===== src/rtl/mole_game_ctrl_pkg.sv =====
// Shared definitions for the whack-a-mole game sequencer: state encoding,
// hole count, LFSR feedback mask and a one-hot helper.
package mole_game_ctrl_pkg;

  // Encoding is shared with the time counter, display and scoring blocks.
  typedef enum logic [1:0] {
    ST_STANDBY = 2'd0,
    ST_POP     = 2'd1,
    ST_GAP     = 2'd2,
    ST_OVER    = 2'd3
  } game_state_e;

  localparam int HOLE_NUM = 10;

  // Right-shifting Galois form of x^8+x^6+x^5+x^4+1 (maximal length).
  localparam logic [7:0] LFSR_TAPS = 8'hB8;

  // One-hot LED pattern for a hole index.
  function automatic logic [HOLE_NUM-1:0] hole_onehot(input logic [3:0] idx);
    hole_onehot = HOLE_NUM'(1) << idx;
  endfunction

endpackage


===== src/rtl/mole_game_ctrl_hole_lfsr.sv =====
// Pseudo-random hole picker: free-running 8-bit Galois LFSR, mod-10 fold of
// the low nibble, and a bump to the next hole when the pick repeats.
module mole_game_ctrl_hole_lfsr
  import mole_game_ctrl_pkg::*;
#(
  parameter logic [7:0] SEED = 8'hA5
) (
  input  logic       clk,
  input  logic       rst_n,
  input  logic [3:0] prev_idx_i,
  output logic [3:0] idx_o,
  output logic [7:0] lfsr_o
);

  localparam logic [3:0] HOLES     = 4'(HOLE_NUM);
  localparam logic [3:0] LAST_HOLE = 4'(HOLE_NUM - 1);

  logic [7:0] lfsr_q;
  logic [7:0] lfsr_d;
  logic [3:0] raw;
  logic [3:0] folded;

  // Galois step: shift right, fold the tap mask in when a one drops out.
  always_comb begin
    lfsr_d = {1'b0, lfsr_q[7:1]};
    if (lfsr_q[0]) begin
      lfsr_d = lfsr_d ^ LFSR_TAPS;
    end
  end

  // LFSR advances every cycle so the sequence depends on player timing.
  always_ff @(posedge clk or negedge rst_n) begin
    if (!rst_n) begin
      lfsr_q <= SEED;
    end else begin
      lfsr_q <= lfsr_d;
    end
  end

  // Fold 0..15 onto 0..9, then avoid repeating the previous hole.
  always_comb begin
    raw    = lfsr_q[3:0];
    folded = (raw >= HOLES) ? (raw - HOLES) : raw;
    idx_o  = folded;
    if (folded == prev_idx_i) begin
      idx_o = (folded == LAST_HOLE) ? 4'd0 : (folded + 4'd1);
    end
  end

  assign lfsr_o = lfsr_q;

endmodule


===== src/rtl/mole_game_ctrl.sv =====
// Top-level whack-a-mole sequencer: game FSM, pop/gap phase counter, game
// timer, hit detection on button rising edges and saturating score.
module mole_game_ctrl
  import mole_game_ctrl_pkg::*;
#(
  parameter int         GAME_TICKS = 600,
  parameter int         POP_TICKS  = 8,
  parameter int         GAP_TICKS  = 4,
  parameter logic [7:0] LFSR_SEED  = 8'hA5
) (
  input  logic                clk,
  input  logic                rst_n,
  input  logic                tick,
  input  logic                start,
  input  logic [HOLE_NUM-1:0] hamster_op,
  output logic [1:0]          state,
  output logic [HOLE_NUM-1:0] hole_up,
  output logic [7:0]          score,
  output logic [9:0]          time_left,
  output logic                hit_pulse,
  output logic                miss_pulse
);

  localparam int PHASE_MAX = (POP_TICKS > GAP_TICKS) ? POP_TICKS : GAP_TICKS;
  localparam int PHASE_W   = $clog2(PHASE_MAX + 1);

  localparam logic [PHASE_W-1:0] PHASE_POP = PHASE_W'(POP_TICKS);
  localparam logic [PHASE_W-1:0] PHASE_GAP = PHASE_W'(GAP_TICKS);
  localparam logic [PHASE_W-1:0] PHASE_ONE = PHASE_W'(1);
  localparam logic [9:0]         TIME_FULL = 10'(GAME_TICKS);

  game_state_e         state_q,     state_d;
  logic [HOLE_NUM-1:0] hole_up_q,   hole_up_d;
  logic [7:0]          score_q,     score_d;
  logic [9:0]          time_left_q, time_left_d;
  logic                hit_q,       hit_d;
  logic                miss_q,      miss_d;
  logic [PHASE_W-1:0]  phase_q,     phase_d;
  logic [HOLE_NUM-1:0] op_q,        op_d;
  logic [3:0]          prev_idx_q,  prev_idx_d;

  logic [3:0] idx;
  logic [7:0] lfsr_unused;
  logic       hit;
  logic       in_play;

  mole_game_ctrl_hole_lfsr #(
    .SEED(LFSR_SEED)
  ) u_hole_lfsr (
    .clk       (clk),
    .rst_n     (rst_n),
    .prev_idx_i(prev_idx_q),
    .idx_o     (idx),
    .lfsr_o    (lfsr_unused)
  );

  // A hit is a fresh press on the hole that is currently raised.
  always_comb begin
    hit     = (state_q == ST_POP) && (|(hamster_op & ~op_q & hole_up_q));
    in_play = (state_q == ST_GAP) || (state_q == ST_POP);
  end

  // Next-state logic: phase transitions first, game-time expiry overrides.
  always_comb begin
    state_d     = state_q;
    hole_up_d   = hole_up_q;
    score_d     = score_q;
    time_left_d = time_left_q;
    hit_d       = 1'b0;
    miss_d      = 1'b0;
    phase_d     = phase_q;
    op_d        = hamster_op;
    prev_idx_d  = prev_idx_q;

    unique case (state_q)
      ST_STANDBY, ST_OVER: begin
        hole_up_d = '0;
        if (start) begin
          score_d     = 8'd0;
          time_left_d = TIME_FULL;
          phase_d     = PHASE_GAP;
          state_d     = ST_GAP;
        end
      end
      ST_GAP: begin
        hole_up_d = '0;
        if (tick) begin
          phase_d = phase_q - PHASE_ONE;
          if (phase_q == PHASE_ONE) begin
            hole_up_d  = hole_onehot(idx);
            prev_idx_d = idx;
            phase_d    = PHASE_POP;
            state_d    = ST_POP;
          end
        end
      end
      ST_POP: begin
        if (hit) begin
          score_d   = (score_q == 8'hFF) ? score_q : (score_q + 8'd1);
          hit_d     = 1'b1;
          hole_up_d = '0;
          phase_d   = PHASE_GAP;
          state_d   = ST_GAP;
        end else if (tick && (phase_q == PHASE_ONE)) begin
          miss_d    = 1'b1;
          hole_up_d = '0;
          phase_d   = PHASE_GAP;
          state_d   = ST_GAP;
        end else if (tick) begin
          phase_d = phase_q - PHASE_ONE;
        end
      end
      default: begin
        state_d = ST_STANDBY;
      end
    endcase

    // Running out of time ends the game regardless of the pop/gap outcome;
    // a simultaneous hit still counts but an expiring pop is not a miss.
    if (in_play && tick) begin
      if (time_left_q == 10'd1) begin
        time_left_d = 10'd0;
        hole_up_d   = '0;
        miss_d      = 1'b0;
        state_d     = ST_OVER;
      end else begin
        time_left_d = time_left_q - 10'd1;
      end
    end
  end

  // State and output registers.
  always_ff @(posedge clk or negedge rst_n) begin
    if (!rst_n) begin
      state_q     <= ST_STANDBY;
      hole_up_q   <= '0;
      score_q     <= 8'd0;
      time_left_q <= TIME_FULL;
      hit_q       <= 1'b0;
      miss_q      <= 1'b0;
      phase_q     <= '0;
      op_q        <= '0;
      prev_idx_q  <= 4'd0;
    end else begin
      state_q     <= state_d;
      hole_up_q   <= hole_up_d;
      score_q     <= score_d;
      time_left_q <= time_left_d;
      hit_q       <= hit_d;
      miss_q      <= miss_d;
      phase_q     <= phase_d;
      op_q        <= op_d;
      prev_idx_q  <= prev_idx_d;
    end
  end

  assign state      = state_q;
  assign hole_up    = hole_up_q;
  assign score      = score_q;
  assign time_left  = time_left_q;
  assign hit_pulse  = hit_q;
  assign miss_pulse = miss_q;

endmodule

===== config.mk =====
export PLATFORM = ihp-sg13g2
export DESIGN_NAME = mole_game_ctrl
export DESIGN_NICKNAME = d
export VERILOG_FILES = /design/src/rtl/mole_game_ctrl_pkg.sv /design/src/rtl/mole_game_ctrl_hole_lfsr.sv /design/src/rtl/mole_game_ctrl.sv
export SDC_FILE = /design/constraint.sdc
export NUM_CORES = 1
export LEC_CHECK = 0
export ABC_AREA = 1
export BUFFER_PORTS_ARGS = -buffer_cell sg13g2_buf_2
export CORE_MARGIN = 35
export CORE_UTILIZATION = 50
export DETAILED_ROUTE_END_ITERATION = 8
export GPL_TIMING_DRIVEN = 1
export PLACE_DENSITY = 0.76
export SYNTH_ARGS = -nofsm -noshare
export SYNTH_HDL_FRONTEND = slang
export SYNTH_SLANG_ARGS = --single-unit

===== constraint.sdc =====
create_clock -name clk -period 1.3 [get_ports clk]
set_input_delay 0.195 -clock clk [delete_from_list [all_inputs] [get_ports clk]]
set_output_delay 0.195 -clock clk [all_outputs]
set_load 0.005 [all_outputs]

==> metrics.txt, run 1 <==
# TYPE chip_impl_metric gauge
chip_impl_metric{name="vias",unit=""} 2414
chip_impl_metric{name="via_count_of_the_first_global_routing_pass",unit=""} 2436
chip_impl_metric{name="yosysWarnings",unit=""} 1
chip_impl_metric{name="mappedNetlistNets",unit=""} 330
chip_impl_info{name="rr_endpoint",value="hole_up[7]"} 1
chip_impl_metric{name="power_report.internal_total",unit="mW"} 4.21
chip_impl_metric{name="detailedRoute.firstPassIterationCount",unit=""} 4
chip_impl_metric{name="fin_total_pwr",unit="mW"} 5.47
chip_impl_metric{name="gpl.final_weighted_congestion",unit=""} 0.502
chip_impl_metric{name="synth_seq_area_share",unit=""} 0.571
chip_impl_metric{name="via_per_inst",unit=""} 5.61
chip_impl_metric{name="clock_power_share",unit=""} 0.266
chip_impl_metric{name="synth.area.mux_share",unit=""} 0
chip_impl_metric{name="worst-endpoint-arrival",unit="ns"} 1.53
chip_impl_metric{name="avgSynthCellArea",unit="µm²"} 15.8
chip_impl_metric{name="finalNetCount",unit=""} 440
chip_impl_metric{name="vdd_ir_drop_max",unit="µV"} 8650
chip_impl_metric{name="share_of_post_route_cells_with_drive_strength_above_1",unit=""} 0.286
chip_impl_metric{name="die_area",unit="µm²"} 28800
chip_impl_metric{name="skew",unit="ns"} 0.00347
chip_impl_metric{name="final_design_area_no_fill",unit="µm²"} 6420
chip_impl_info{name="synth_comb_area_leader",value="simple AND/OR/NAND/NOR gates"} 1
chip_impl_info{name="timing.hold.worst.class",value="primary input to flip-flop"} 1
chip_impl_metric{name="power_per_cell_area",unit="nW/µm²"} 853
chip_impl_metric{name="timing.final.crit_period",unit="ns"} 1.32
chip_impl_info{name="status",value="complete, but fails checks"} 1
chip_impl_metric{name="power.share.combinational",unit=""} 0.195
chip_impl_info{name="worstReg2RegStart",value="u_hole_lfsr.lfsr_o[2]"} 1
chip_impl_metric{name="number_of_max_fanout_violations_in_the_final_report",unit=""} 1
chip_impl_metric{name="cells_after_synth",unit=""} 316
chip_impl_metric{name="finish.utilization",unit=""} 0.683
chip_impl_metric{name="num_io_pins",unit=""} 46
chip_impl_info{name="timing.critical_path.from_type",value="flip-flop"} 1
chip_impl_metric{name="n_antenna_cell",unit=""} 0
chip_impl_metric{name="post_synth_and_or_nand_nor_area_fraction",unit=""} 0.259
chip_impl_metric{name="grt_overflow_total",unit=""} 0
chip_impl_metric{name="synth.distinct_cells",unit=""} 26
chip_impl_metric{name="flow.area_growth_from_synthesis",unit="%"} 28.8
chip_impl_metric{name="cts_htree_levels",unit=""} 4
chip_impl_metric{name="chipHeight",unit="µm"} 170
chip_impl_info{name="synth.area.top_cells",value="sg13g2_dfrbpq_1 (57%), sg13g2_nand2_1 (8.3%), sg13g2_nor2_1 (4.7%), sg13g2_inv_1 (4.5%), sg13g2_nand3_1 (4.0%)"} 1
chip_impl_metric{name="synth_xor_xnor_area_share",unit=""} 0.0175
chip_impl_info{name="synthDominantAreaCellType",value="sg13g2_dfrbpq_1"} 1
chip_impl_info{name="synthFlopType",value="sg13g2_dfrbpq_1"} 1
chip_impl_metric{name="timing.reg2reg.setup_slack",unit="ns"} -0.02
chip_impl_info{name="yosysMostFrequentCell",value="sg13g2_dfrbpq_1"} 1
chip_impl_info{name="timing_worst_setup_path_type",value="flip-flop to flip-flop"} 1
chip_impl_metric{name="timing.final.ws_setup",unit="ns"} -0.0247
chip_impl_metric{name="slew_viol_final",unit=""} 0
chip_impl_metric{name="route.final.wire_length",unit="mm"} 9.99
chip_impl_metric{name="clock.fmax",unit="GHz"} 0.755
chip_impl_info{name="cts_tree",value="done"} 1
chip_impl_metric{name="n_fill_cell",unit=""} 430
chip_impl_metric{name="net-switching-power",unit="mW"} 1.26
chip_impl_metric{name="core_area",unit="µm²"} 9390
chip_impl_metric{name="critical_path_peak_fanout",unit=""} 5
chip_impl_metric{name="grt_antenna_before_repair",unit=""} 0
chip_impl_metric{name="die-width",unit="µm"} 170
chip_impl_metric{name="cts.clk_slew.worst_paths",unit="ns"} 0.03
chip_impl_metric{name="worst_pin_slew",unit="ns"} 0.226
chip_impl_info{name="timing.critical_path.to_type",value="flip-flop"} 1
chip_impl_info{name="synth_common_cells",value="sg13g2_dfrbpq_1 (58), sg13g2_nand2_1 (57), sg13g2_inv_1 (41), sg13g2_nor2_1 (32), sg13g2_nand3_1 (22)"} 1
chip_impl_info{name="clock_tree.root_cell",value="sg13g2_buf_4"} 1
chip_impl_metric{name="finalSetupViolCount",unit=""} 5
chip_impl_metric{name="netlist_area",unit="µm²"} 4980
chip_impl_metric{name="dp_hpwl",unit="mm"} 7.52
chip_impl_metric{name="total_clock_sinks",unit=""} 58
chip_impl_metric{name="power.sequential.fraction",unit=""} 0.539
chip_impl_metric{name="ys_seq_elements",unit=""} 58
chip_impl_metric{name="dpl_cell_area",unit="µm²"} 5640
chip_impl_metric{name="slew-limit-headroom",unit=""} 0.910
chip_impl_metric{name="static-leakage-power",unit="nW"} 234
chip_impl_metric{name="power.switching_fraction",unit=""} 0.230
chip_impl_metric{name="grt_first_pass_wirelength",unit="mm"} 15.3
chip_impl_metric{name="initial_core_util",unit=""} 0.530
chip_impl_metric{name="tapcell.inserted",unit=""} 0
chip_impl_metric{name="final_routed_wire_length_divided_by_cell_count",unit="µm"} 23.2
chip_impl_metric{name="r2r.worst_path.cells",unit=""} 13
chip_impl_metric{name="cts-root-to-sink-buffers",unit=""} 2
chip_impl_metric{name="totalNegativeSetupSlack",unit="ns"} -0.0726
chip_impl_metric{name="drt_first_iter_violations",unit=""} 95
chip_impl_metric{name="numPortBuffers",unit=""} 45
chip_impl_info{name="violations_in_the_final_reports",value="fanout limit, setup timing"} 1
chip_impl_info{name="worst_hold_startpoint",value="tick"} 1
chip_impl_metric{name="post-route-drc-count",unit=""} 0
chip_impl_metric{name="fraction_of_post_synthesis_cell_area_in_the_top_cell_type_by_area",unit=""} 0.571
chip_impl_metric{name="antenna_violating_nets_post_route",unit=""} 0
chip_impl_metric{name="hold-path-cell-count",unit=""} 3
chip_impl_metric{name="cts_made_buffers",unit=""} 17
chip_impl_info{name="holdPathEnd",value="miss_pulse"} 1
chip_impl_metric{name="synth-compound-area-share",unit=""} 0.0932
chip_impl_metric{name="largest_net_degree_at_the_start_of_global_routing",unit=""} 17
chip_impl_metric{name="final-hold-violation-count",unit=""} 0
chip_impl_metric{name="critPathRequiredTime",unit="ns"} 1.50
chip_impl_metric{name="groute.usage.overall",unit=""} 0.0469
chip_impl_metric{name="std_cell_rows",unit=""} 25
chip_impl_metric{name="clock_latency",unit="ns"} 0.33
chip_impl_metric{name="final_min_period_over_clock_period",unit=""} 1.02
chip_impl_metric{name="max_cap_viol_count",unit=""} 0
chip_impl_info{name="grt_setup_unrepaired",value="yes"} 1
## area by class of cell
| class | instances | area (µm²) | share of cell area |
|---|---|---|---|
| flip-flops and latches | 58 | 2850 | 0.444 |
| multi-input cells | 208 | 1960 | 0.306 |
| repair buffers | 94 | 907 | 0.141 |
| clock buffers | 17 | 392 | 0.0611 |
| inverters | 47 | 274 | 0.0427 |
| clock inverters | 6 | 32.7 | 0.00509 |
## logic make-up after synthesis
logic type                Yosys count
DFF                                58
and+or+nand+nor                   154
AOI/OAI and AO/OA                  48
xor gates and xnor gates            6
buffers and inverters              50
## per-layer routing
layer	vias to the layer above	track usage	wire, µm	share of wire
Metal5	-	0	0	0
Metal3	39	0.0811	4520	0.45
Metal2	1086	0.109	5320	0.53
Metal1	1289	-	-	-
Metal4	0	0	144	0.014
## state kept, by name, summed over array words and instances, names as in the netlist, 2 cells and up
name,count
hole_up,10
state,2
time_left,10
phase_q,4
prev_idx_q,4
u_hole_lfsr.lfsr_o,8
op_q,10
score,8
## worst max-delay path by stage
stage	startpoint	to	slack, ns	cells after the start
floorplan	u_hole_lfsr.lfsr_o[0]	hole_up[8]	0.09	11
global placement	hamster_op[2]	phase_q[2]	-0.01	12
detailed placement	score[1]	score[6]	-0.06	11
CTS	u_hole_lfsr.lfsr_o[1]	hole_up[0]	0.006	13
global route	u_hole_lfsr.lfsr_o[2]	hole_up[6]	-0.14	13
finish	u_hole_lfsr.lfsr_o[2]	hole_up[7]	-0.02	13
## placed cells by master (no fill, tap or decap), drive strengths merged
| master | synthesis | routed |
|---|---|---|
| a21o | 4 | 4 |
| a21oi | 21 | 21 |
| a22oi | 2 | 2 |
| and2 | 1 | 1 |
| buf | 3 | 101 |
| dfrbpq | 58 | 58 |
| dlygate4sd3 | 0 | 10 |
| inv | 47 | 53 |
| nand2 | 66 | 66 |
| nand2b | 8 | 8 |
| nand3 | 22 | 22 |
| nand3b | 2 | 2 |
| nand4 | 5 | 5 |
| nor2 | 36 | 36 |
| nor2b | 6 | 6 |
| nor3 | 2 | 2 |
| nor4 | 5 | 5 |
| o21ai | 21 | 21 |
| or2 | 1 | 1 |
| xnor2 | 3 | 3 |
| xor2 | 3 | 3 |
## power by group through the flow
stage	clock (mW)	combinational [mW]	sequential [mW]
finish	1.46	1.07	2.95
global route	1.55	1.19	2.97
CTS	1.47	0.990	2.94
detailed placement	0	0.968	2.96
global placement	0	0.943	2.95
floorplan	0	0.590	2.93
## critical path, stage by stage, from the launching register on
cell and delay [ns]:
sg13g2_dfrbpq_1 0.20, sg13g2_inv_4 0.04, sg13g2_nand3_1 0.11, sg13g2_nand2_2 0.06, sg13g2_nand2_2 0.05, sg13g2_nand2_2 0.04, sg13g2_nand3_1 0.11, sg13g2_nor2b_2 0.09
sg13g2_nand2_1 0.06, sg13g2_nand2_1 0.05, sg13g2_nand2_2 0.09, sg13g2_nor2_2 0.14, sg13g2_nand2_1 0.08, sg13g2_a21oi_1 0.07
## through the flow
stage	hold WS (ns)	std cells	setup slack, ns
detailed placement	0.216	392	-0.0559
global placement	0.212	392	-0.0111
CTS	0.0600	425	0.00559
global route	0.0807	430	-0.136
finish	0.0843	430	-0.0247
floorplan	0.212	316	0.0900
## repair_timing
action,4_1_cts,5_1_grt
hold buffers,10,0
pin swaps,4,8
setup buffers,0,5
hold endpoints to repair,10,0
resized for setup,4,28
gates cloned,0,0
endpoints found under the setup margin,7,31
No activity file was read; power rests on OpenSTA's default activity.
==> inputs of run 2 (changes only) <==
--- a/config.mk
+++ b/config.mk
@@ -8,10 +8,10 @@
 export ABC_AREA = 1
 export BUFFER_PORTS_ARGS = -buffer_cell sg13g2_buf_2
 export CORE_MARGIN = 35
-export CORE_UTILIZATION = 50
+export CORE_UTILIZATION = 51
 export DETAILED_ROUTE_END_ITERATION = 8
 export GPL_TIMING_DRIVEN = 1
-export PLACE_DENSITY = 0.76
+export PLACE_DENSITY = 0.78
 export SYNTH_ARGS = -nofsm -noshare
 export SYNTH_HDL_FRONTEND = slang
 export SYNTH_SLANG_ARGS = --single-unit
==> metrics.txt, run 2 (synthesis gave the netlist of run 1 again) <==
# TYPE chip_impl_metric gauge
chip_impl_info{name="status",value="complete, but fails checks"} 1
chip_impl_info{name="violations_in_the_final_reports",value="fanout limit, setup timing"} 1
chip_impl_metric{name="via_count_of_the_first_global_routing_pass",unit=""} 2491
chip_impl_metric{name="via_per_inst",unit=""} 5.66
chip_impl_info{name="rr_endpoint",value="hole_up[7]"} 1
chip_impl_metric{name="timing.final.crit_period",unit="ns"} 1.37
chip_impl_metric{name="num_io_pins",unit=""} 46
chip_impl_info{name="final_cell_mix",value="sg13g2_dfrbpq_1 (56), sg13g2_buf_2 (54), sg13g2_inv_1 (47)"} 1
chip_impl_metric{name="finalSetupViolCount",unit=""} 11
chip_impl_metric{name="total_clock_sinks",unit=""} 58
chip_impl_metric{name="final-hold-violation-count",unit=""} 0
chip_impl_metric{name="die_area",unit="µm²"} 28500
chip_impl_metric{name="grt_first_pass_wirelength",unit="mm"} 15.4
chip_impl_info{name="cts_tree",value="done"} 1
chip_impl_info{name="worstReg2RegStart",value="u_hole_lfsr.lfsr_o[2]"} 1
chip_impl_info{name="holdPathEnd",value="miss_pulse"} 1
chip_impl_metric{name="hold-path-cell-count",unit=""} 3
chip_impl_metric{name="antenna_violating_nets_post_route",unit=""} 0
chip_impl_metric{name="flow.area_growth_from_synthesis",unit="%"} 30.0
chip_impl_metric{name="final_routed_wire_length_divided_by_cell_count",unit="µm"} 23.7
chip_impl_metric{name="slew_viol_final",unit=""} 0
chip_impl_metric{name="gpl.final_weighted_congestion",unit=""} 0.500
chip_impl_metric{name="numPortBuffers",unit=""} 45
chip_impl_metric{name="vias",unit=""} 2461
chip_impl_metric{name="max_cap_viol_count",unit=""} 0
chip_impl_metric{name="finalNetCount",unit=""} 445
chip_impl_metric{name="std_cell_rows",unit=""} 25
chip_impl_metric{name="grt_antenna_before_repair",unit=""} 0
chip_impl_metric{name="n_antenna_cell",unit=""} 0
chip_impl_metric{name="drt_first_iter_violations",unit=""} 191
chip_impl_metric{name="route.final.wire_length",unit="mm"} 10.3
chip_impl_metric{name="die-width",unit="µm"} 169
chip_impl_metric{name="cts_htree_levels",unit=""} 4
chip_impl_metric{name="critPathRequiredTime",unit="ns"} 1.50
chip_impl_metric{name="power_per_cell_area",unit="nW/µm²"} 845
chip_impl_info{name="worst_hold_startpoint",value="tick"} 1
chip_impl_info{name="grt_setup_unrepaired",value="yes"} 1
chip_impl_metric{name="core_area",unit="µm²"} 9300
chip_impl_metric{name="r2r.worst_path.cells",unit=""} 13
chip_impl_metric{name="chipHeight",unit="µm"} 169
chip_impl_metric{name="critical_path_peak_fanout",unit=""} 5
chip_impl_metric{name="worst-endpoint-arrival",unit="ns"} 1.57
chip_impl_metric{name="place_worst_setup_slack",unit="ns"} -0.0198
chip_impl_metric{name="grt_overflow_total",unit=""} 0
chip_impl_metric{name="groute.usage.overall",unit=""} 0.0477
chip_impl_metric{name="clock.fmax",unit="GHz"} 0.731
chip_impl_info{name="clock_tree.root_cell",value="sg13g2_buf_4"} 1
chip_impl_metric{name="share_of_post_route_cells_with_drive_strength_above_1",unit=""} 0.303
chip_impl_metric{name="largest_net_degree_at_the_start_of_global_routing",unit=""} 17
chip_impl_info{name="layout_commonest_cell",value="sg13g2_dfrbpq_1"} 1
chip_impl_info{name="timing.critical_path.from_type",value="flip-flop"} 1
chip_impl_metric{name="vdd_ir_drop_max",unit="µV"} 8610
chip_impl_metric{name="cts.clk_slew.worst_paths",unit="ns"} 0.03
chip_impl_metric{name="timing.reg2reg.setup_slack",unit="ns"} -0.07
chip_impl_metric{name="static-leakage-power",unit="nW"} 218
chip_impl_metric{name="slew-limit-headroom",unit=""} 0.909
chip_impl_metric{name="number_of_max_fanout_violations_in_the_final_report",unit=""} 1
chip_impl_info{name="timing.hold.worst.class",value="primary input to flip-flop"} 1
chip_impl_metric{name="detailedRoute.firstPassIterationCount",unit=""} 4
chip_impl_metric{name="totalNegativeSetupSlack",unit="ns"} -0.514
chip_impl_info{name="timing_worst_setup_path_type",value="flip-flop to flip-flop"} 1
chip_impl_metric{name="cts_made_buffers",unit=""} 17
chip_impl_metric{name="cts-root-to-sink-buffers",unit=""} 2
chip_impl_metric{name="final_min_period_over_clock_period",unit=""} 1.05
chip_impl_metric{name="clock_latency",unit="ns"} 0.33
chip_impl_metric{name="n_fill_cell",unit=""} 451
chip_impl_metric{name="post-route-drc-count",unit=""} 0
chip_impl_info{name="timing.critical_path.to_type",value="flip-flop"} 1
chip_impl_metric{name="dp_hpwl",unit="mm"} 7.46
chip_impl_metric{name="tapcell.inserted",unit=""} 0
chip_impl_metric{name="worst_pin_slew",unit="ns"} 0.228
chip_impl_metric{name="initial_core_util",unit=""} 0.536
chip_impl_metric{name="skew",unit="ns"} 0.00585
chip_impl_metric{name="timing.final.ws_setup",unit="ns"} -0.0689
==> run 2: changes by cell type in the layout (fill, tap and decap cells not counted), sizes merged <==
cell  before  now
buf      101  106
==> run 2: area by class of cell <==
class                           instances  area, µm²  share of cell area
Clock buffer                           17        392              0.0605
Clock inverter                          6       32.7             0.00504
Inverter                               47        278              0.0429
Multi-Input combinational cell        208       2000               0.310
Sequential cell                        58       2840               0.439
Timing Repair Buffer                   99        924               0.143
==> run 2: critical path, stage by stage (launching register included) <==
cell and delay (ns):
sg13g2_dfrbpq_1 0.21, sg13g2_nand3_1 0.11, sg13g2_nand2_1 0.05, sg13g2_nand2_1 0.06
sg13g2_nor2b_2 0.06, sg13g2_nand3_1 0.11, sg13g2_nor2b_2 0.10, sg13g2_nand2_2 0.06
sg13g2_nand2_2 0.04, sg13g2_nand2_2 0.08, sg13g2_buf_1 0.09, sg13g2_nor2_2 0.11
sg13g2_nand2_1 0.08, sg13g2_a21oi_1 0.07
==> run 2: timing repair <==
| action | 4_1_cts | 5_1_grt |
|---|---|---|
| pin swaps | 11 | 17 |
| hold buffers | 10 | 0 |
| hold endpoints to repair | 10 | 0 |
| setup buffers | 6 | 6 |
| resized for setup | 6 | 35 |
| endpoints found under the setup margin | 8 | 31 |
==> run 2: worst max-delay path by stage <==
stage,start,endpoint
6_report,u_hole_lfsr.lfsr_o[2],hole_up[7]
5_1_grt,u_hole_lfsr.lfsr_o[1],hole_up[7]
4_1_cts,u_hole_lfsr.lfsr_o[1],hole_up[9]
3_5_place_dp,u_hole_lfsr.lfsr_o[3],hole_up[9]
3_3_place_gp,hamster_op[2],phase_q[2]
2_1_floorplan,u_hole_lfsr.lfsr_o[0],hole_up[8]
==> run 2: where the power goes <==
| group | internal [mW] | switching [mW] |
|---|---|---|
| combinational | 0.457 | 0.605 |
| sequential | 2.79 | 0.152 |
| clock | 0.938 | 0.523 |
==> run 2: per-layer routing <==
layer / share of wire / track usage / routed length, µm / vias up
Metal4: 0.027 / 0 / 282 / 0
Metal2: 0.54 / 0.117 / 5610 / 1109
Metal1: - / - / - / 1295
Metal5: 0 / 0 / 0 / -
Metal3: 0.43 / 0.0775 / 4410 / 57
==> run 2: per-stage QoR <==
stage	area [µm²]	util	std cells	hold slack, ns	total power [mW]
5_1_grt	6480	0.696	435	0.0604	5.73
3_3_place_gp	5640	0.607	392	0.216	3.88
6_report	6480	0.696	435	0.0734	5.47
2_1_floorplan	4980	-	316	0.212	3.52
4_1_cts	6290	0.677	431	0.0653	5.42
3_5_place_dp	5640	0.607	392	0.222	3.92
==> inputs of run 3 (changes only) <==
--- a/config.mk
+++ b/config.mk
@@ -9,8 +9,10 @@
 export BUFFER_PORTS_ARGS = -buffer_cell sg13g2_buf_2
 export CORE_MARGIN = 35
 export CORE_UTILIZATION = 51
+export CTS_BUF_LIST = sg13g2_buf_8 sg13g2_buf_16
 export DETAILED_ROUTE_END_ITERATION = 8
 export GPL_TIMING_DRIVEN = 1
+export HOLD_SLACK_MARGIN = 0.03
 export PLACE_DENSITY = 0.78
 export SYNTH_ARGS = -nofsm -noshare
 export SYNTH_HDL_FRONTEND = slang
==> metrics.txt, run 3 (synthesis gave the netlist of run 1 again) <==
# TYPE chip_impl_metric gauge
chip_impl_info{name="status",value="complete, but fails checks"} 1
chip_impl_info{name="violations_in_the_final_reports",value="fanout limit, setup timing"} 1
chip_impl_metric{name="grt_first_pass_wirelength",unit="mm"} 16.5
chip_impl_metric{name="route.final.wire_length",unit="mm"} 10.6
chip_impl_metric{name="power.sequential.fraction",unit=""} 0.451
chip_impl_info{name="final_cell_mix",value="sg13g2_dfrbpq_1 (56), sg13g2_buf_2 (53), sg13g2_inv_1 (47)"} 1
chip_impl_metric{name="die_area",unit="µm²"} 28500
chip_impl_metric{name="critPathMaxStageDelay",unit="ns"} 0.19
chip_impl_metric{name="num_io_pins",unit=""} 46
chip_impl_metric{name="static-leakage-power",unit="nW"} 213
chip_impl_metric{name="total_clock_sinks",unit=""} 58
chip_impl_metric{name="via_count_of_the_first_global_routing_pass",unit=""} 2533
chip_impl_metric{name="std_cell_rows",unit=""} 25
chip_impl_metric{name="cts-root-to-sink-buffers",unit=""} 2
chip_impl_metric{name="number_of_max_fanout_violations_in_the_final_report",unit=""} 1
chip_impl_metric{name="detailedRoute.firstPassIterationCount",unit=""} 4
chip_impl_metric{name="multi_input_gate_area_in_the_final_layout",unit="µm²"} 1990
chip_impl_metric{name="clock_power_share",unit=""} 0.387
chip_impl_metric{name="finish.utilization",unit=""} 0.735
chip_impl_metric{name="die-width",unit="µm"} 169
chip_impl_metric{name="power_per_cell_area",unit="nW/µm²"} 959
chip_impl_metric{name="chipHeight",unit="µm"} 169
chip_impl_metric{name="grt_overflow_total",unit=""} 0
chip_impl_metric{name="finalSetupViolCount",unit=""} 11
chip_impl_metric{name="cts_made_buffers",unit=""} 17
chip_impl_metric{name="layout.area.seq",unit="µm²"} 2840
chip_impl_metric{name="worst_pin_slew",unit="ns"} 0.235
chip_impl_metric{name="cts.clk_slew.worst_paths",unit="ns"} 0.03
chip_impl_metric{name="final_routed_wire_length_divided_by_cell_count",unit="µm"} 24.2
chip_impl_info{name="layout_commonest_cell",value="sg13g2_dfrbpq_1"} 1
chip_impl_metric{name="dp_hpwl",unit="mm"} 7.46
chip_impl_info{name="timing.critical_path.cells",value="inv_4, nand3_1, nand2_1, nand2_1, nor2b_2, buf_1, nand4_1, buf_1, nand2_1, nand3_1, nor2_2, nand2_2, a21oi_2"} 1
chip_impl_metric{name="via_per_inst",unit=""} 5.66
chip_impl_info{name="clock_tree.root_cell",value="sg13g2_buf_8"} 1
chip_impl_metric{name="timing.final.ws_setup",unit="ns"} -0.0712
chip_impl_metric{name="finalNetCount",unit=""} 447
chip_impl_metric{name="final_min_period_over_clock_period",unit=""} 1.05
chip_impl_info{name="slowest_stage",value="sg13g2_dfrbpq_2"} 1
chip_impl_metric{name="groute.usage.overall",unit=""} 0.0515
chip_impl_info{name="timing.critical_path.to_type",value="flip-flop"} 1
chip_impl_metric{name="share_of_post_route_cells_with_drive_strength_above_1",unit=""} 0.293
chip_impl_info{name="timing.hold.worst.class",value="primary input to flip-flop"} 1
chip_impl_metric{name="n_antenna_cell",unit=""} 0
chip_impl_metric{name="drt_first_iter_violations",unit=""} 173
chip_impl_metric{name="flow.area_growth_from_synthesis",unit="%"} 37.2
chip_impl_metric{name="timing.reg2reg.setup_slack",unit="ns"} -0.07
chip_impl_info{name="worst_hold_startpoint",value="tick"} 1
chip_impl_metric{name="clock_latency",unit="ns"} 0.30
chip_impl_metric{name="grt_antenna_before_repair",unit=""} 0
chip_impl_metric{name="max_cap_viol_count",unit=""} 0
chip_impl_info{name="holdPathEnd",value="miss_pulse"} 1
chip_impl_metric{name="vdd_ir_drop_max",unit="µV"} 10700
chip_impl_metric{name="timing.final.crit_period",unit="ns"} 1.37
chip_impl_metric{name="place_worst_setup_slack",unit="ns"} -0.0198
chip_impl_metric{name="clock.fmax",unit="GHz"} 0.729
chip_impl_metric{name="net-switching-power",unit="mW"} 1.44
chip_impl_metric{name="vias",unit=""} 2475
chip_impl_metric{name="slew_viol_final",unit=""} 0
chip_impl_metric{name="critPathRequiredTime",unit="ns"} 1.47
chip_impl_info{name="cp_common_cell",value="sg13g2_nand2_1"} 1
chip_impl_metric{name="gpl.final_weighted_congestion",unit=""} 0.500
chip_impl_metric{name="power_report.internal_total",unit="mW"} 5.11
chip_impl_metric{name="initial_core_util",unit=""} 0.536
chip_impl_metric{name="critical_path_peak_fanout",unit=""} 4
chip_impl_metric{name="power.switching_fraction",unit=""} 0.220
chip_impl_info{name="worstReg2RegStart",value="u_hole_lfsr.lfsr_o[1]"} 1
chip_impl_info{name="timing_worst_setup_path_type",value="flip-flop to flip-flop"} 1
chip_impl_metric{name="worst-endpoint-arrival",unit="ns"} 1.54
chip_impl_metric{name="skew",unit="ns"} 0.0155
chip_impl_metric{name="core_area",unit="µm²"} 9300
chip_impl_metric{name="cts_htree_levels",unit=""} 4
chip_impl_metric{name="power.share.combinational",unit=""} 0.163
chip_impl_metric{name="final-hold-violation-count",unit=""} 0
chip_impl_info{name="grt_setup_unrepaired",value="yes"} 1
chip_impl_metric{name="antenna_violating_nets_post_route",unit=""} 0
chip_impl_info{name="cts_tree",value="done"} 1
chip_impl_metric{name="hold-path-cell-count",unit=""} 3
chip_impl_info{name="rr_endpoint",value="hole_up[0]"} 1
chip_impl_metric{name="numPortBuffers",unit=""} 45
chip_impl_metric{name="r2r.worst_path.cells",unit=""} 13
chip_impl_info{name="timing.critical_path.from_type",value="flip-flop"} 1
chip_impl_metric{name="tapcell.inserted",unit=""} 0
chip_impl_metric{name="post-route-drc-count",unit=""} 0
chip_impl_metric{name="largest_net_degree_at_the_start_of_global_routing",unit=""} 17
chip_impl_metric{name="n_fill_cell",unit=""} 399
chip_impl_metric{name="slew-limit-headroom",unit=""} 0.906
==> run 3: power groups by stage <==
stage / sequential [mW] / combinational [mW] / clock [mW]
2_1_floorplan: 2.93 / 0.590 / 0
3_3_place_gp: 2.95 / 0.925 / 0
3_5_place_dp: 2.96 / 0.959 / 0
4_1_cts: 2.94 / 1.01 / 2.54
5_1_grt: 2.97 / 1.20 / 2.64
6_report: 2.95 / 1.07 / 2.53
==> run 3: metal layers <==
metal	wire length, µm	global-route usage	up-vias
Metal5	6	0	-
Metal4	247	0	2
Metal3	4520	0.0795	61
Metal2	5810	0.132	1113
Metal1	-	-	1299
==> run 3: through the flow <==
stage	total power [mW]	cell area, µm²	std cells	setup TNS [ns]	hold WS, ns
6_report	6.55	6830	437	-0.506	0.118
5_1_grt	6.81	6830	437	-3.07	0.115
3_3_place_gp	3.88	5640	392	0	0.216
4_1_cts	6.49	6650	431	-0.0384	0.101
2_1_floorplan	3.52	4980	316	0	0.212
3_5_place_dp	3.92	5640	392	-0.0416	0.222
==> run 3: how the worst max path moves through the flow <==
stage	startpoint	to	slack, ns	cells past startpoint
floorplan	u_hole_lfsr.lfsr_o[0]	hole_up[8]	0.09	11
global placement	hamster_op[2]	phase_q[2]	0.02	12
detailed placement	u_hole_lfsr.lfsr_o[3]	hole_up[9]	-0.02	10
CTS	u_hole_lfsr.lfsr_o[1]	hole_up[2]	-0.01	14
global route	u_hole_lfsr.lfsr_o[1]	hole_up[3]	-0.24	12
finish	u_hole_lfsr.lfsr_o[1]	hole_up[0]	-0.07	13
==> run 3: timing repair <==
item                                   in CTS  in global routing
resized for setup                           6                 31
hold buffers                               10                  0
pin swaps                                   5                  9
setup endpoints to repair                  11                 31
endpoints found under the hold margin      10                  0
setup buffers                               6                  6
==> run 3: cell type report <==
class	instances	area share
Clock buffer	17	0.110
Clock inverter	6	0.00478
Inverter	47	0.0406
Multi-Input combinational cell	208	0.291
Sequential cell	58	0.416
Timing Repair Buffer	101	0.137
==> run 3: worst max-delay path, delay by kind of cell (launching register included) <==
family	cells	cell delay, ns
flip-flops	1	0.19
buffers and inverters	3	0.21
AND/OR/NAND/NOR	9	0.77
AO/OA/AOI/OAI	1	0.06
